`src/rtl/exh_tb_pkg.sv`:
```
// Shared types, default MISR constants and the MISR step function used by the
// compactor RTL and by its reference model.
package exh_tb_pkg;

    typedef enum logic [1:0] {
        IDLE   = 2'd0,
        APPLY  = 2'd1,
        FINISH = 2'd2
    } state_t;

    localparam logic [15:0] DEF_POLY = 16'h1021;
    localparam logic [15:0] DEF_SEED = 16'hFFFF;

    // One MISR step on a register of 'width' bits (1..32), carried in a 32-bit
    // container so one function serves every SIG_W. Bits above 'width' are zero.
    function automatic logic [31:0] misr_step(input logic [31:0] sig,
                                              input logic [31:0] data,
                                              input logic [31:0] poly,
                                              input int unsigned width);
        logic [31:0] top_bit;
        logic [31:0] mask;
        logic [31:0] fb;
        top_bit = 32'd1 << (width - 1);
        mask    = (width >= 32) ? 32'hFFFF_FFFF : ((32'd1 << width) - 32'd1);
        fb      = ((sig & top_bit) != 32'd0) ? poly : 32'd0;
        return ((sig << 1) ^ fb ^ data) & mask;
    endfunction

endpackage

```
`src/rtl/exh_stim_resp_compactor_misr_reg.sv`:
```
// Multiple-input signature register: shifts with polynomial feedback and folds
// in one data word per enabled cycle.
module misr_reg
    import exh_tb_pkg::*;
#(
    parameter int               SIG_W = 16,
    parameter logic [SIG_W-1:0] POLY  = SIG_W'(DEF_POLY),
    parameter logic [SIG_W-1:0] SEED  = SIG_W'(DEF_SEED)
) (
    input  logic             CK,
    input  logic             reset,
    input  logic             clear,
    input  logic             enable,
    input  logic [SIG_W-1:0] data,
    output logic [SIG_W-1:0] sig
);

    logic [SIG_W-1:0] sig_q;
    logic [SIG_W-1:0] sig_d;

    // next signature value for an enabled cycle
    always_comb begin
        sig_d = SIG_W'(misr_step(32'(sig_q), 32'(data), 32'(POLY), SIG_W));
    end

    // signature register: seed on reset or clear, step when enabled
    always_ff @(posedge CK) begin
        if (!reset) begin
            sig_q <= SEED;
        end else if (clear) begin
            sig_q <= SEED;
        end else if (enable) begin
            sig_q <= sig_d;
        end
    end

    assign sig = sig_q;

endmodule

```
`src/rtl/exh_stim_resp_compactor.sv`:
```
// Exhaustive stimulus sequencer and response compactor.
// state  | meaning
// IDLE   | waiting for start; results of the last run held
// APPLY  | driving vector idx, counting down settle cycles, sampling at zero
// FINISH | one-cycle done pulse, signature compared with captured golden
module exh_stim_resp_compactor
    import exh_tb_pkg::*;
#(
    parameter int               N_IN   = 3,
    parameter int               N_OUT  = 1,
    parameter int               SETTLE = 1,
    parameter int               SIG_W  = 16,
    parameter logic [SIG_W-1:0] POLY   = SIG_W'(DEF_POLY),
    parameter logic [SIG_W-1:0] SEED   = SIG_W'(DEF_SEED)
) (
    input  logic                          CK,
    input  logic                          reset,
    input  logic                          start,
    input  logic                          abort,
    input  logic [SIG_W-1:0]              golden_sig,
    output logic [N_IN-1:0]               stim_out,
    output logic                          stim_valid,
    input  logic [N_OUT-1:0]              resp_in,
    output logic                          busy,
    output logic                          done,
    output logic [SIG_W-1:0]              signature,
    output logic                          pass,
    output logic                          aborted,
    output logic [(2**N_IN)*N_OUT-1:0]    response_map
);

    localparam int              NV       = 2 ** N_IN;
    localparam logic [3:0]      SETTLE_C = 4'(SETTLE);
    localparam logic [N_IN-1:0] LAST_IDX = N_IN'(NV - 1);

    state_t                  state_q, state_d;
    logic [3:0]              cnt_q, cnt_d;
    logic [N_IN-1:0]         idx_q, idx_d;
    logic [NV*N_OUT-1:0]     map_q, map_d;
    logic [SIG_W-1:0]        golden_q, golden_d;
    logic                    pass_q, pass_d;
    logic                    aborted_q, aborted_d;
    logic                    misr_clear, misr_en;
    logic                    sig_match;
    logic [SIG_W-1:0]        misr_data;

    assign sig_match = (signature == golden_q);
    assign misr_data = SIG_W'({idx_q, resp_in});

    // next-state, counter, index and response-map update
    always_comb begin
        state_d    = state_q;
        cnt_d      = cnt_q;
        idx_d      = idx_q;
        map_d      = map_q;
        golden_d   = golden_q;
        pass_d     = pass_q;
        aborted_d  = aborted_q;
        misr_clear = 1'b0;
        misr_en    = 1'b0;
        case (state_q)
            IDLE: begin
                if (start) begin
                    state_d    = APPLY;
                    cnt_d      = SETTLE_C;
                    idx_d      = '0;
                    map_d      = '0;
                    golden_d   = golden_sig;
                    pass_d     = 1'b0;
                    aborted_d  = 1'b0;
                    misr_clear = 1'b1;
                end
            end
            APPLY: begin
                // abort beats a coinciding sample edge: the vector is not recorded
                if (abort) begin
                    state_d   = IDLE;
                    aborted_d = 1'b1;
                end else if (cnt_q != 4'd0) begin
                    cnt_d = cnt_q - 4'd1;
                end else begin
                    misr_en = 1'b1;
                    for (int i = 0; i < NV; i++) begin
                        if (idx_q == N_IN'(i)) begin
                            map_d[i*N_OUT +: N_OUT] = resp_in;
                        end
                    end
                    if (idx_q == LAST_IDX) begin
                        state_d = FINISH;
                    end else begin
                        idx_d = idx_q + 1'b1;
                        cnt_d = SETTLE_C;
                    end
                end
            end
            FINISH: begin
                pass_d  = sig_match;
                state_d = IDLE;
            end
            default: state_d = IDLE;
        endcase
    end

    // state and datapath registers
    always_ff @(posedge CK) begin
        if (!reset) begin
            state_q   <= IDLE;
            cnt_q     <= '0;
            idx_q     <= '0;
            map_q     <= '0;
            golden_q  <= '0;
            pass_q    <= 1'b0;
            aborted_q <= 1'b0;
        end else begin
            state_q   <= state_d;
            cnt_q     <= cnt_d;
            idx_q     <= idx_d;
            map_q     <= map_d;
            golden_q  <= golden_d;
            pass_q    <= pass_d;
            aborted_q <= aborted_d;
        end
    end

    misr_reg #(
        .SIG_W (SIG_W),
        .POLY  (POLY),
        .SEED  (SEED)
    ) u_misr (
        .CK     (CK),
        .reset  (reset),
        .clear  (misr_clear),
        .enable (misr_en),
        .data   (misr_data),
        .sig    (signature)
    );

    assign busy         = (state_q == APPLY);
    assign stim_valid   = (state_q == APPLY);
    assign done         = (state_q == FINISH);
    // pass is visible alongside done, then held by pass_q until the next start
    assign pass         = pass_q | ((state_q == FINISH) & sig_match);
    assign stim_out     = idx_q;
    assign aborted      = aborted_q;
    assign response_map = map_q;

endmodule

```
`config.mk`:
```
export PLATFORM = asap7
export DESIGN_NAME = exh_stim_resp_compactor
export DESIGN_NICKNAME = d
export VERILOG_FILES = /design/src/rtl/exh_tb_pkg.sv /design/src/rtl/exh_stim_resp_compactor_misr_reg.sv /design/src/rtl/exh_stim_resp_compactor.sv
export SDC_FILE = /design/constraint.sdc
export NUM_CORES = 1
export LEC_CHECK = 0
export BUFFER_PORTS_ARGS = -buffer_cell BUFx2_ASAP7_75t_R
export CAP_MARGIN = 20
export CELL_PAD_IN_SITES_DETAIL_PLACEMENT = 0
export CELL_PAD_IN_SITES_GLOBAL_PLACEMENT = 1
export CORE_MARGIN = 1.5
export CORE_UTILIZATION = 35
export CORNER = TC
export CTS_CLUSTER_DIAMETER = 5
export DETAILED_ROUTE_END_ITERATION = 10
export PLACE_DENSITY = 0.64
export SLEW_MARGIN = 0
export SYNTH_ARGS = -nofsm -noshare
export SYNTH_HDL_FRONTEND = slang
export SYNTH_SLANG_ARGS = --single-unit
```
`constraint.sdc`:
```
# times in ps, capacitances in fF
create_clock -name CK -period 800 [get_ports CK]
set_clock_uncertainty 20 [all_clocks]
set_input_delay 120 -clock CK [delete_from_list [all_inputs] [get_ports CK]]
set_output_delay 120 -clock CK [all_outputs]
set_load 10 [all_outputs]
```
=== Word-level counts from Yosys, hierarchy flattened ===
Cells that the tools add are included.

* Word-level logic and storage cells: 105
* Memory bits (read-only): 0
* Bits in registers: 51
* Memories kept: 0
* Memory bits (writable): 0
* Output and inout bits: 32
* Bits in latches: 0
* Bits of input ports: 21

* Multipliers: 0
* Add/subtract/negate cells: 2
* Eq/ne operators: 26
* Multiplexer cells: 37
* Div/mod/pow operators: 0
* Reduce and logical (&&, ||, !) cells: 20
* Bitwise gates (word level): 5
* Order comparisons: 0
* Shift-type cells: 0

{| class="wikitable"
|+ Operator list
! operator !! count
|-
| 5-bit AND reduction || 9
|-
| 8-bit two-way mux || 3
|-
| 16-bit equality test || 1
|-
| 4-bit two-way mux || 4
|-
| 2-bit by 1-bit != test with 1-bit output, second input constant || 8
|-
| 8-bit case mux with 2 select lines || 1
|-
| 16-bit bitwise XOR || 1
|-
| 16-bit by 4-bit bitwise XOR with 16-bit output || 1
|-
| 1-bit two-way mux || 15
|-
| 13-bit two-way mux || 1
|-
| 3-bit equality test, second input constant || 4
|-
| 3-bit two-way mux || 4
|-
| 2-bit != test, second input constant || 5
|-
| 2-bit two-way mux || 4
|-
| 4-bit case mux with 2 select lines || 1
|-
| 3-bit by 2-bit equality test with 1-bit output, second input constant || 2
|-
| 3-bit != test, second input constant || 2
|-
| 3-bit case mux with 2 select lines || 1
|-
| 3-bit AND reduction || 2
|-
| 1-bit case mux with 2 select lines || 2
|-
| 2-bit case mux with 2 select lines || 1
|-
| 2-bit AND reduction || 2
|-
| 4-bit AND reduction || 1
|-
| 2-bit nonzero test || 2
|-
| 13 further kinds || 13
|}

=== Depth between registers and ports, before layout ===
Gate-level depths: netlist of the first run.

* Word-level depth: 5
* Gate-level depth with buffers: 7
* Depth with buffers taken out: 6

=== Modules after synthesis ===
Synthesis of the first run repeated with hierarchy kept, for this count alone.

* Cells, all modules: 306
* Area, all modules: 39.556 um^2

{| class="wikitable"
|+ Modules (own cells, without submodules)
! module !! area each (um^2) !! sequential area each (um^2) !! cells an instance !! instances
|-
| exh_stim_resp_compactor || 26.477 || 10.206 || 202 || 1
|-
| misr_reg || 13.078 || 4.666 || 104 || 1
|}

=== Least setup slack after synthesis of the first run ===
No wires, ideal clock.

* Path type: reg-to-output
* From: register u_misr.sig_q[15] (netlist: u_misr.sig[15])
* To: output pass
* Stages on the path, launching flop included: 6
* Required time: 660.0 ps
* Path buffers: 0
* Data arrival time: 259.3 ps
* Slack: 400.7 ps
* Cells stage by stage: DFFHQNx1 > INVx1 > OA22x2 > AND4x1 > AND4x1 > OR2x2

* Word-level cells in the longest chain between the ends: 3

{| class="wikitable"
|+ Ends and longest elaborated chain
! item !! RTL line !! source
|-
| start: declaration || exh_stim_resp_compactor_misr_reg.sv:18 || <nowiki>logic [SIG_W-1:0] sig_q;</nowiki>
|-
| start signal: assignment || exh_stim_resp_compactor_misr_reg.sv:33 || <nowiki>sig_q <= sig_d;</nowiki>
|-
| 16-bit equality test || exh_stim_resp_compactor.sv:47 || <nowiki>assign sig_match = (signature == golden_q);</nowiki>
|-
| 1-bit AND || exh_stim_resp_compactor.sv:142 || <nowiki>assign pass = pass_q | ((state_q == FINISH) & sig_match);</nowiki>
|-
| 1-bit bitwise OR || exh_stim_resp_compactor.sv:142 ||
|-
| end: declaration || exh_stim_resp_compactor.sv:27 || <nowiki>output logic pass,</nowiki>
|}

Every way passes these cells.

=== Final worst setup path of the first run ===
* From: register state_q[0]
* To: output stim_valid

* Word-level cells in the longest chain between the ends: 1

{| class="wikitable"
|+ Ends and longest elaborated chain
! item !! RTL line !! source
|-
| start: declaration || exh_stim_resp_compactor.sv:36 || <nowiki>state_t state_q, state_d;</nowiki>
|-
| start signal: assignment || exh_stim_resp_compactor.sv:115 || <nowiki>state_q <= state_d;</nowiki>
|-
| 2-bit by 1-bit equality test with 1-bit output || exh_stim_resp_compactor.sv:139 || <nowiki>assign stim_valid = (state_q == APPLY);</nowiki>
|-
| end: declaration || exh_stim_resp_compactor.sv:22 || <nowiki>output logic stim_valid,</nowiki>
|}

Every way passes these cells.

==> impl_results.md, run 1 <==
- Worst-path maximum fanout: 11
- Hpwl dp: 568 microns
- Ys Warns: 1
- Most common cell after layout, fill and taps aside: BUFx2
- Hold Crit Class: reg2reg
- MaxCap Viol Count: 0
- # H-tree levels: 2
- Slew Limit Fails: 0
- Max-slew headroom: 0.501
- GP Congestion: 0.528
- # DRC: 0
- Ant diodes: 0
- Crit. End Element: output pin
- CP max stage cell: DFFHQNx1
- Fill count: 576
- Share of post-route cells with drive strength above 1: 0.414
- Slowest stage delay, CP: 80 ps
- Non-Filler Instances: 414
- Drt pass-1 iters: 2
- Setup CP Type: reg2out
- Placed Cells: 406
- Hold buffers post-CTS: 0
- XOR/XNOR Fraction of Synth Area: 0.0663
- Tightest Pin Transition: 160 ps
- Startpoint Class: register
- Share of the synthesized area in the top cell type: 0.384
- Total CTS buffers: 5
- Fin. Hold Viols: 0
- Largest net degree at the start of global routing: 39
- Die height: 13.5 microns
- Cts repair resizes: 0
- Syn_area_per_cell: 0.126 sq um
- Postcts setup bufs: 0
- Post-synthesis simple-gate area fraction: 0.232
- CORE AREA: 107 sq um
- Buffer and inverter count on the worst path: 3
- IO buf count: 52
- # setup viols final: 0
- Number of global-route vias before repair: 2319
- Synth Register Bits: 51
- DIE WIDTH: 13.5 microns
- Final setup TNS: 0 ps
- Dpl cell area: 42.4 sq um
- Synthesized area: 38.7 sq um
- Die area: 183 sq um
- P&R area growth vs syn: 12.2%
- Post-route minimum period: 478 ps
- Post-synthesis adder-cell area fraction: 0
- Clock Latency Late Sink: 62 ps
- CTS Sinks: 51
- Most frequent cells in the layout: BUFx2 (57), DFFHQNx1 (51), INVx1 (42)
- Routed Antenna Nets: 0
- Post-synthesis sequential area ratio: 0.384
- Unrepaired setup endpoints after global routing: no
- F_max: 2.09 GHz
- VDD IR max: 0.00112 V
- GRT Total Usage: 0.0516
- Leakage power: 39.5 nW
- WL per Instance: 1.85 microns
- Status: complete, no violations
- Grt ovf: 0
- Clock Tree Buf Depth: 2
- Top area cells in the synthesized netlist: DFFHQNx1 (38%), NAND2x1 (9.0%), OA211x2 (7.5%)
- Cell count after synthesis: 306
- Cell taking the most area after synthesis: DFFHQNx1
- Largest family of logic cells by synthesized area: simple AND/OR/NAND/NOR gates
- Root Driver: BUFx2
- PnR Total Power: 0.162 mW
- # rows: 38
- Critical path's top delay family: buffers and inverters
- Pwr dens: 3730 nW/um^2
- Worst EP required: 660 ps
- Yosys cell types: 31
- Worst Slack Setup Final: 322 ps
- Boundary Pins: 53
- First-pass GRT wire length: 1190 microns
- Design area: 43.4 sq um
- Vias per inst: 6.18
- Total wire length: 765 microns
- DR vias: 2560
- Cells along the critical path: INVx1, NAND2x1, INVx2, BUFx2
- Compound-gate portion of the synthesized area: 0.206
- Worst Path Arrival: 338 ps
- First-iteration detailed-routing DRC count: 39
- Nets: 358
- CTS tree: done
- Clock slew at reported path FFs: 50 ps
- Initial core utilization: 0.360
- Syn Nets: 327
- Final Cycle Share: 0.597
- Pre-CTS setup slack: 393 ps
-- cell type report --
cell class	count	area [sq um]	area share
inverter	43	1.90	0.0437
clock buffer	7	0.919	0.0212
multi-input combinational	183	19.5	0.450
sequential	51	14.9	0.343
tap	76	2.22	0.0511
clock inverter	1	0.102	0.00235
timing repair buffer	53	3.88	0.0894
-- worst reg2reg max path: cells and delay by family (launching register included) --
family | cells | stage delay, ps
compound gates | 1 | 28
simple gates | 4 | 223
flops | 1 | 79
-- layer usage --
layer | share of wire | track usage | wire, microns | up-vias
M7 | 0 | 0 | 0 | -
M6 | 0 | 0 | 0 | 0
M5 | 0.034 | 0.0159 | 26 | 0
M4 | 0.065 | 0.0219 | 50 | 29
M3 | 0.42 | 0.0846 | 319 | 90
M2 | 0.48 | 0.133 | 369 | 1380
M1 | - | - | - | 1061
-- cell usage after synthesis (all sizes together) --
master,count
OR2,18
AND2,9
AO21,20
NOR3,1
NAND2,40
OA22,2
OR3,2
OA21,2
OAI21,10
AND4,9
XOR2,1
INV,43
AO32,7
OA222,1
OA211,25
AOI21,1
AOI22,2
XNOR2,15
AND3,14
NOR2,3
BUF,29
OA221,1
DFFHQN,51
-- final timing paths --
| kind | depth (start not counted) | slack (ps) | end | from |
|---|---|---|---|---|
| worst max register to register | 5 | 443 | response_map[2] | cnt_q[0] |
| worst min register to register | 2 | 48 | u_misr.sig[10] | u_misr.sig[9] |
| worst max-delay path | 4 | 322 | stim_valid | state_q[0] |
| worst min-delay path | 2 | 48 | u_misr.sig[10] | u_misr.sig[9] |
-- cells by family after synthesis --
kind of cell,after synthesis
buffers and inverters,72
AO/OA/AOI/OAI,71
AND/OR/NAND/NOR,96
XOR/XNOR,16
flip-flops,51
-- stage by stage --
step | utilization | hold slack (ps)
finish | 0.404 | 48.1
floorplan | - | 48.7
detailed placement | 0.394 | 50.0
global route | 0.404 | 51.0
CTS | 0.404 | 48.9
global placement | 0.394 | 49.5
-- flip-flops by register name, summed over array words and instances, names as in the netlist --
register	flops
aborted	1
cnt_q	4
golden_q	16
pass_q	1
response_map	8
state_q	2
stim_out	3
u_misr.sig	16
-- report_power, final --
| group | leakage, nW | switching, mW | total [mW] | internal (mW) |
|---|---|---|---|---|
| Combinational | 27.0 | 0.0178 | 0.0307 | 0.0128 |
| Clock | 1.32 | 0.0263 | 0.0482 | 0.0219 |
| Sequential | 11.2 | 0.00356 | 0.0830 | 0.0794 |
| Total | 39.5 | 0.0477 | 0.162 | 0.114 |
No activity file was read; power rests on OpenSTA's default activity.
==> run 2, diff against run 1 <==
- clock period: 800 -> 460 ps (I/O delays scaled with it)
==> run 2 against run 1 <==
Via count fell by 0.35%. Hold slack got worse by 36 ps. Power rose by 72%. Combinational power rose by 75%. Global-route usage barely moved. Final area rose by 0.10%. First-iteration DRC count rose by 82%. Setup slack got worse by 290 ps. Sequential power rose by 73%. Largest power group unchanged.
==> impl_results.md, run 2 (synthesis gave the netlist of run 1 again) <==
- IO buf count: 52 (unchanged)
- DIE WIDTH: 13.5 microns (unchanged)
- Startpoint Class: register
- Post-Route Utilization: 0.404 (+0.000407)
- Hold buffers post-CTS: 0 (unchanged)
- P&R area growth vs syn: 12.3%
- Status: complete, no violations
- Final Cycle Share: 0.926
- M4 Use GR: 0.0210 (-0.000875)
- Fin. Hold Viols: 0 (unchanged)
- Most common cell after layout, fill and taps aside: BUFx2
- Number of global-route vias before repair: 2386 (+2.9%)
- Hold_ws: 12.4 ps (-35.6 ps)
- Unrepaired setup endpoints after global routing: no
- Dpl cell area: 42.5 sq um (+0.21%)
- Postcts setup bufs: 0 (unchanged)
- R2R Setup Slk: 114 ps (-328 ps)
- F_max: 2.35 GHz
- Seq pwr share: 0.519 (+0.006)
- Die height: 13.5 microns (unchanged)
- Min-delay src: abort
- GR Layer Usage M2: 0.126 (-0.00703)
- CORE AREA: 107 sq um (unchanged)
- Root Driver: BUFx2
- Hpwl dp: 575 microns (+1.2%)
- Grt ovf: 0 (unchanged)
- Most frequent cells in the layout: BUFx2 (57), DFFHQNx1 (51), INVx1 (42)
- WL per Instance: 1.87 microns (+1.1%)
- GP Congestion: 0.531 (+0.61%)
- # H-tree levels: 2 (unchanged)
- Worst hold stages: 3 (+1)
- Share of post-route cells with drive strength above 1: 0.416 (+0.00173)
- Drt pass-1 iters: 4 (+2)
- Clk pwr share: 0.289 (-0.009)
- Worst Path Arrival: 337 ps (about the same)
- Worst-path maximum fanout: 11 (unchanged)
- Slew Limit Fails: 0 (unchanged)
- Largest net degree at the start of global routing: 39 (unchanged)
- # DRC: 0 (unchanged)
- Design area: 43.4 sq um (+0.10%)
- Clock Latency Late Sink: 58 ps (-3 ps)
- PnR Total Power: 0.278 mW (+72%)
- Leakage power: 39.6 nW (+0.29%)
- First-pass GRT wire length: 1200 microns (+0.59%)
- # rows: 38 (unchanged)
- Setup CP Type: reg2out
- Reg2Reg Capture Point: u_misr.sig[9]
- Boundary Pins: 53 (unchanged)
- Vias per inst: 6.15 (-0.59%)
- Final setup TNS: 0 ps (unchanged)
- M3 Usage GRT: 0.0910 (+0.00634)
- Ant diodes: 0 (unchanged)
- Non-Filler Instances: 415 (+0.24%)
- Total wire length: 775 microns (+1.3%)
- Tightest Pin Transition: 135 ps (-25.1 ps)
- Gate power share: 0.193 (+0.003)
- Post-route minimum period: 426 ps
- Worst EP required: 371 ps (-289 ps)
- Power Internal: 0.199 mW (+74%)
- First-iteration detailed-routing DRC count: 71 (+82%)
- CTS tree: done
- Sw Pwr: 0.0793 mW (+66%)
- Nets: 359 (+0.28%)
- GRT Total Usage: 0.0517 (about the same)
- Min-Delay Endpoint: state_q[1]
- Slowest stage delay, CP: 80 ps (about the same)
- Clock Tree Buf Depth: 2 (unchanged)
- Total CTS buffers: 5 (unchanged)
- Pre-CTS setup slack: 104 ps (-289 ps)
- Cts repair resizes: 0 (unchanged)
- MaxCap Viol Count: 0 (unchanged)
- Routed Antenna Nets: 0 (unchanged)
- # setup viols final: 0 (unchanged)
- Max-slew headroom: 0.579 (+0.0783)
- Initial core utilization: 0.360 (unchanged)
- Critical R2R Launch: state_q[0]
- Grt peak-use layer: M2
- Hold Crit Class: in2reg
- Placed Cells: 407 (+0.25%)
- CTS Sinks: 51 (unchanged)
- Clock slew at reported path FFs: 43 ps (-7 ps)
- Die area: 183 sq um (unchanged)
- Worst Reg2Reg Path Length in Cells: 4 (-1)
- Switching part of the total: 0.285 (-0.00966)
- Crit. End Element: output pin
- VDD IR max: 0.00196 V (+75%)
- Pwr dens: 6400 nW/um^2 (+72%)
- Worst Slack Setup Final: 33.9 ps (-288 ps)
- CP max stage cell: DFFHQNx1
- DR vias: 2551 (-0.35%)
- Cells along the critical path: INVx1, NAND2x1, INVx2, BUFx2
-- run 2: changes by cell type in the layout (fill, tap and decap cells not counted) --
cell,previous run,this run
BUFx10,0,3
BUFx4f,1,0
INVx5,1,0
BUFx24,1,0
BUFx3,1,2
-- run 2: power groups by stage --
stage	registers (mW)	clock network [mW]	logic (mW)
finish	0.144	0.0803	0.0536
global route	0.145	0.0861	0.0564
CTS	0.144	0.0819	0.0541
detailed placement	0.150	0	0.0539
global placement	0.150	0	0.0538
floorplan	0.149	0	0.0481
-- run 2: worst max-delay path by stage --
stage / end / start / slack (ps)
floorplan: pass / u_misr.sig[15] / 112
global placement: stim_valid / state_q[0] / 110
detailed placement: stim_valid / state_q[0] / 104
CTS: stim_valid / state_q[0] / 31
global route: stim_valid / state_q[0] / 15
finish: stim_valid / state_q[0] / 34
-- run 2: cell type report --
| type | instances | area [sq um] |
|---|---|---|
| repair buffers | 54 | 3.97 |
| inverters | 43 | 1.90 |
| fillers | 584 | 64.0 |
| flip-flops and latches | 51 | 14.9 |
| multi-input cells | 183 | 19.5 |
| clock buffers | 8 | 0.977 |
| well taps | 76 | 2.22 |
-- run 2: critical path: cells and delay by family, from the launching register on --
family	cells	cell delay (ps)
and+or+nand+nor	1	76
DFF	1	80
buffers and inverters	3	121
-- run 2: per-layer routing --
layer  vias to the layer above  wire [microns]
M7                           -               0
M6                           0               0
M5                           0              28
M4                          28              51
M3                         104             329
M2                        1356             366
M1                        1063               -
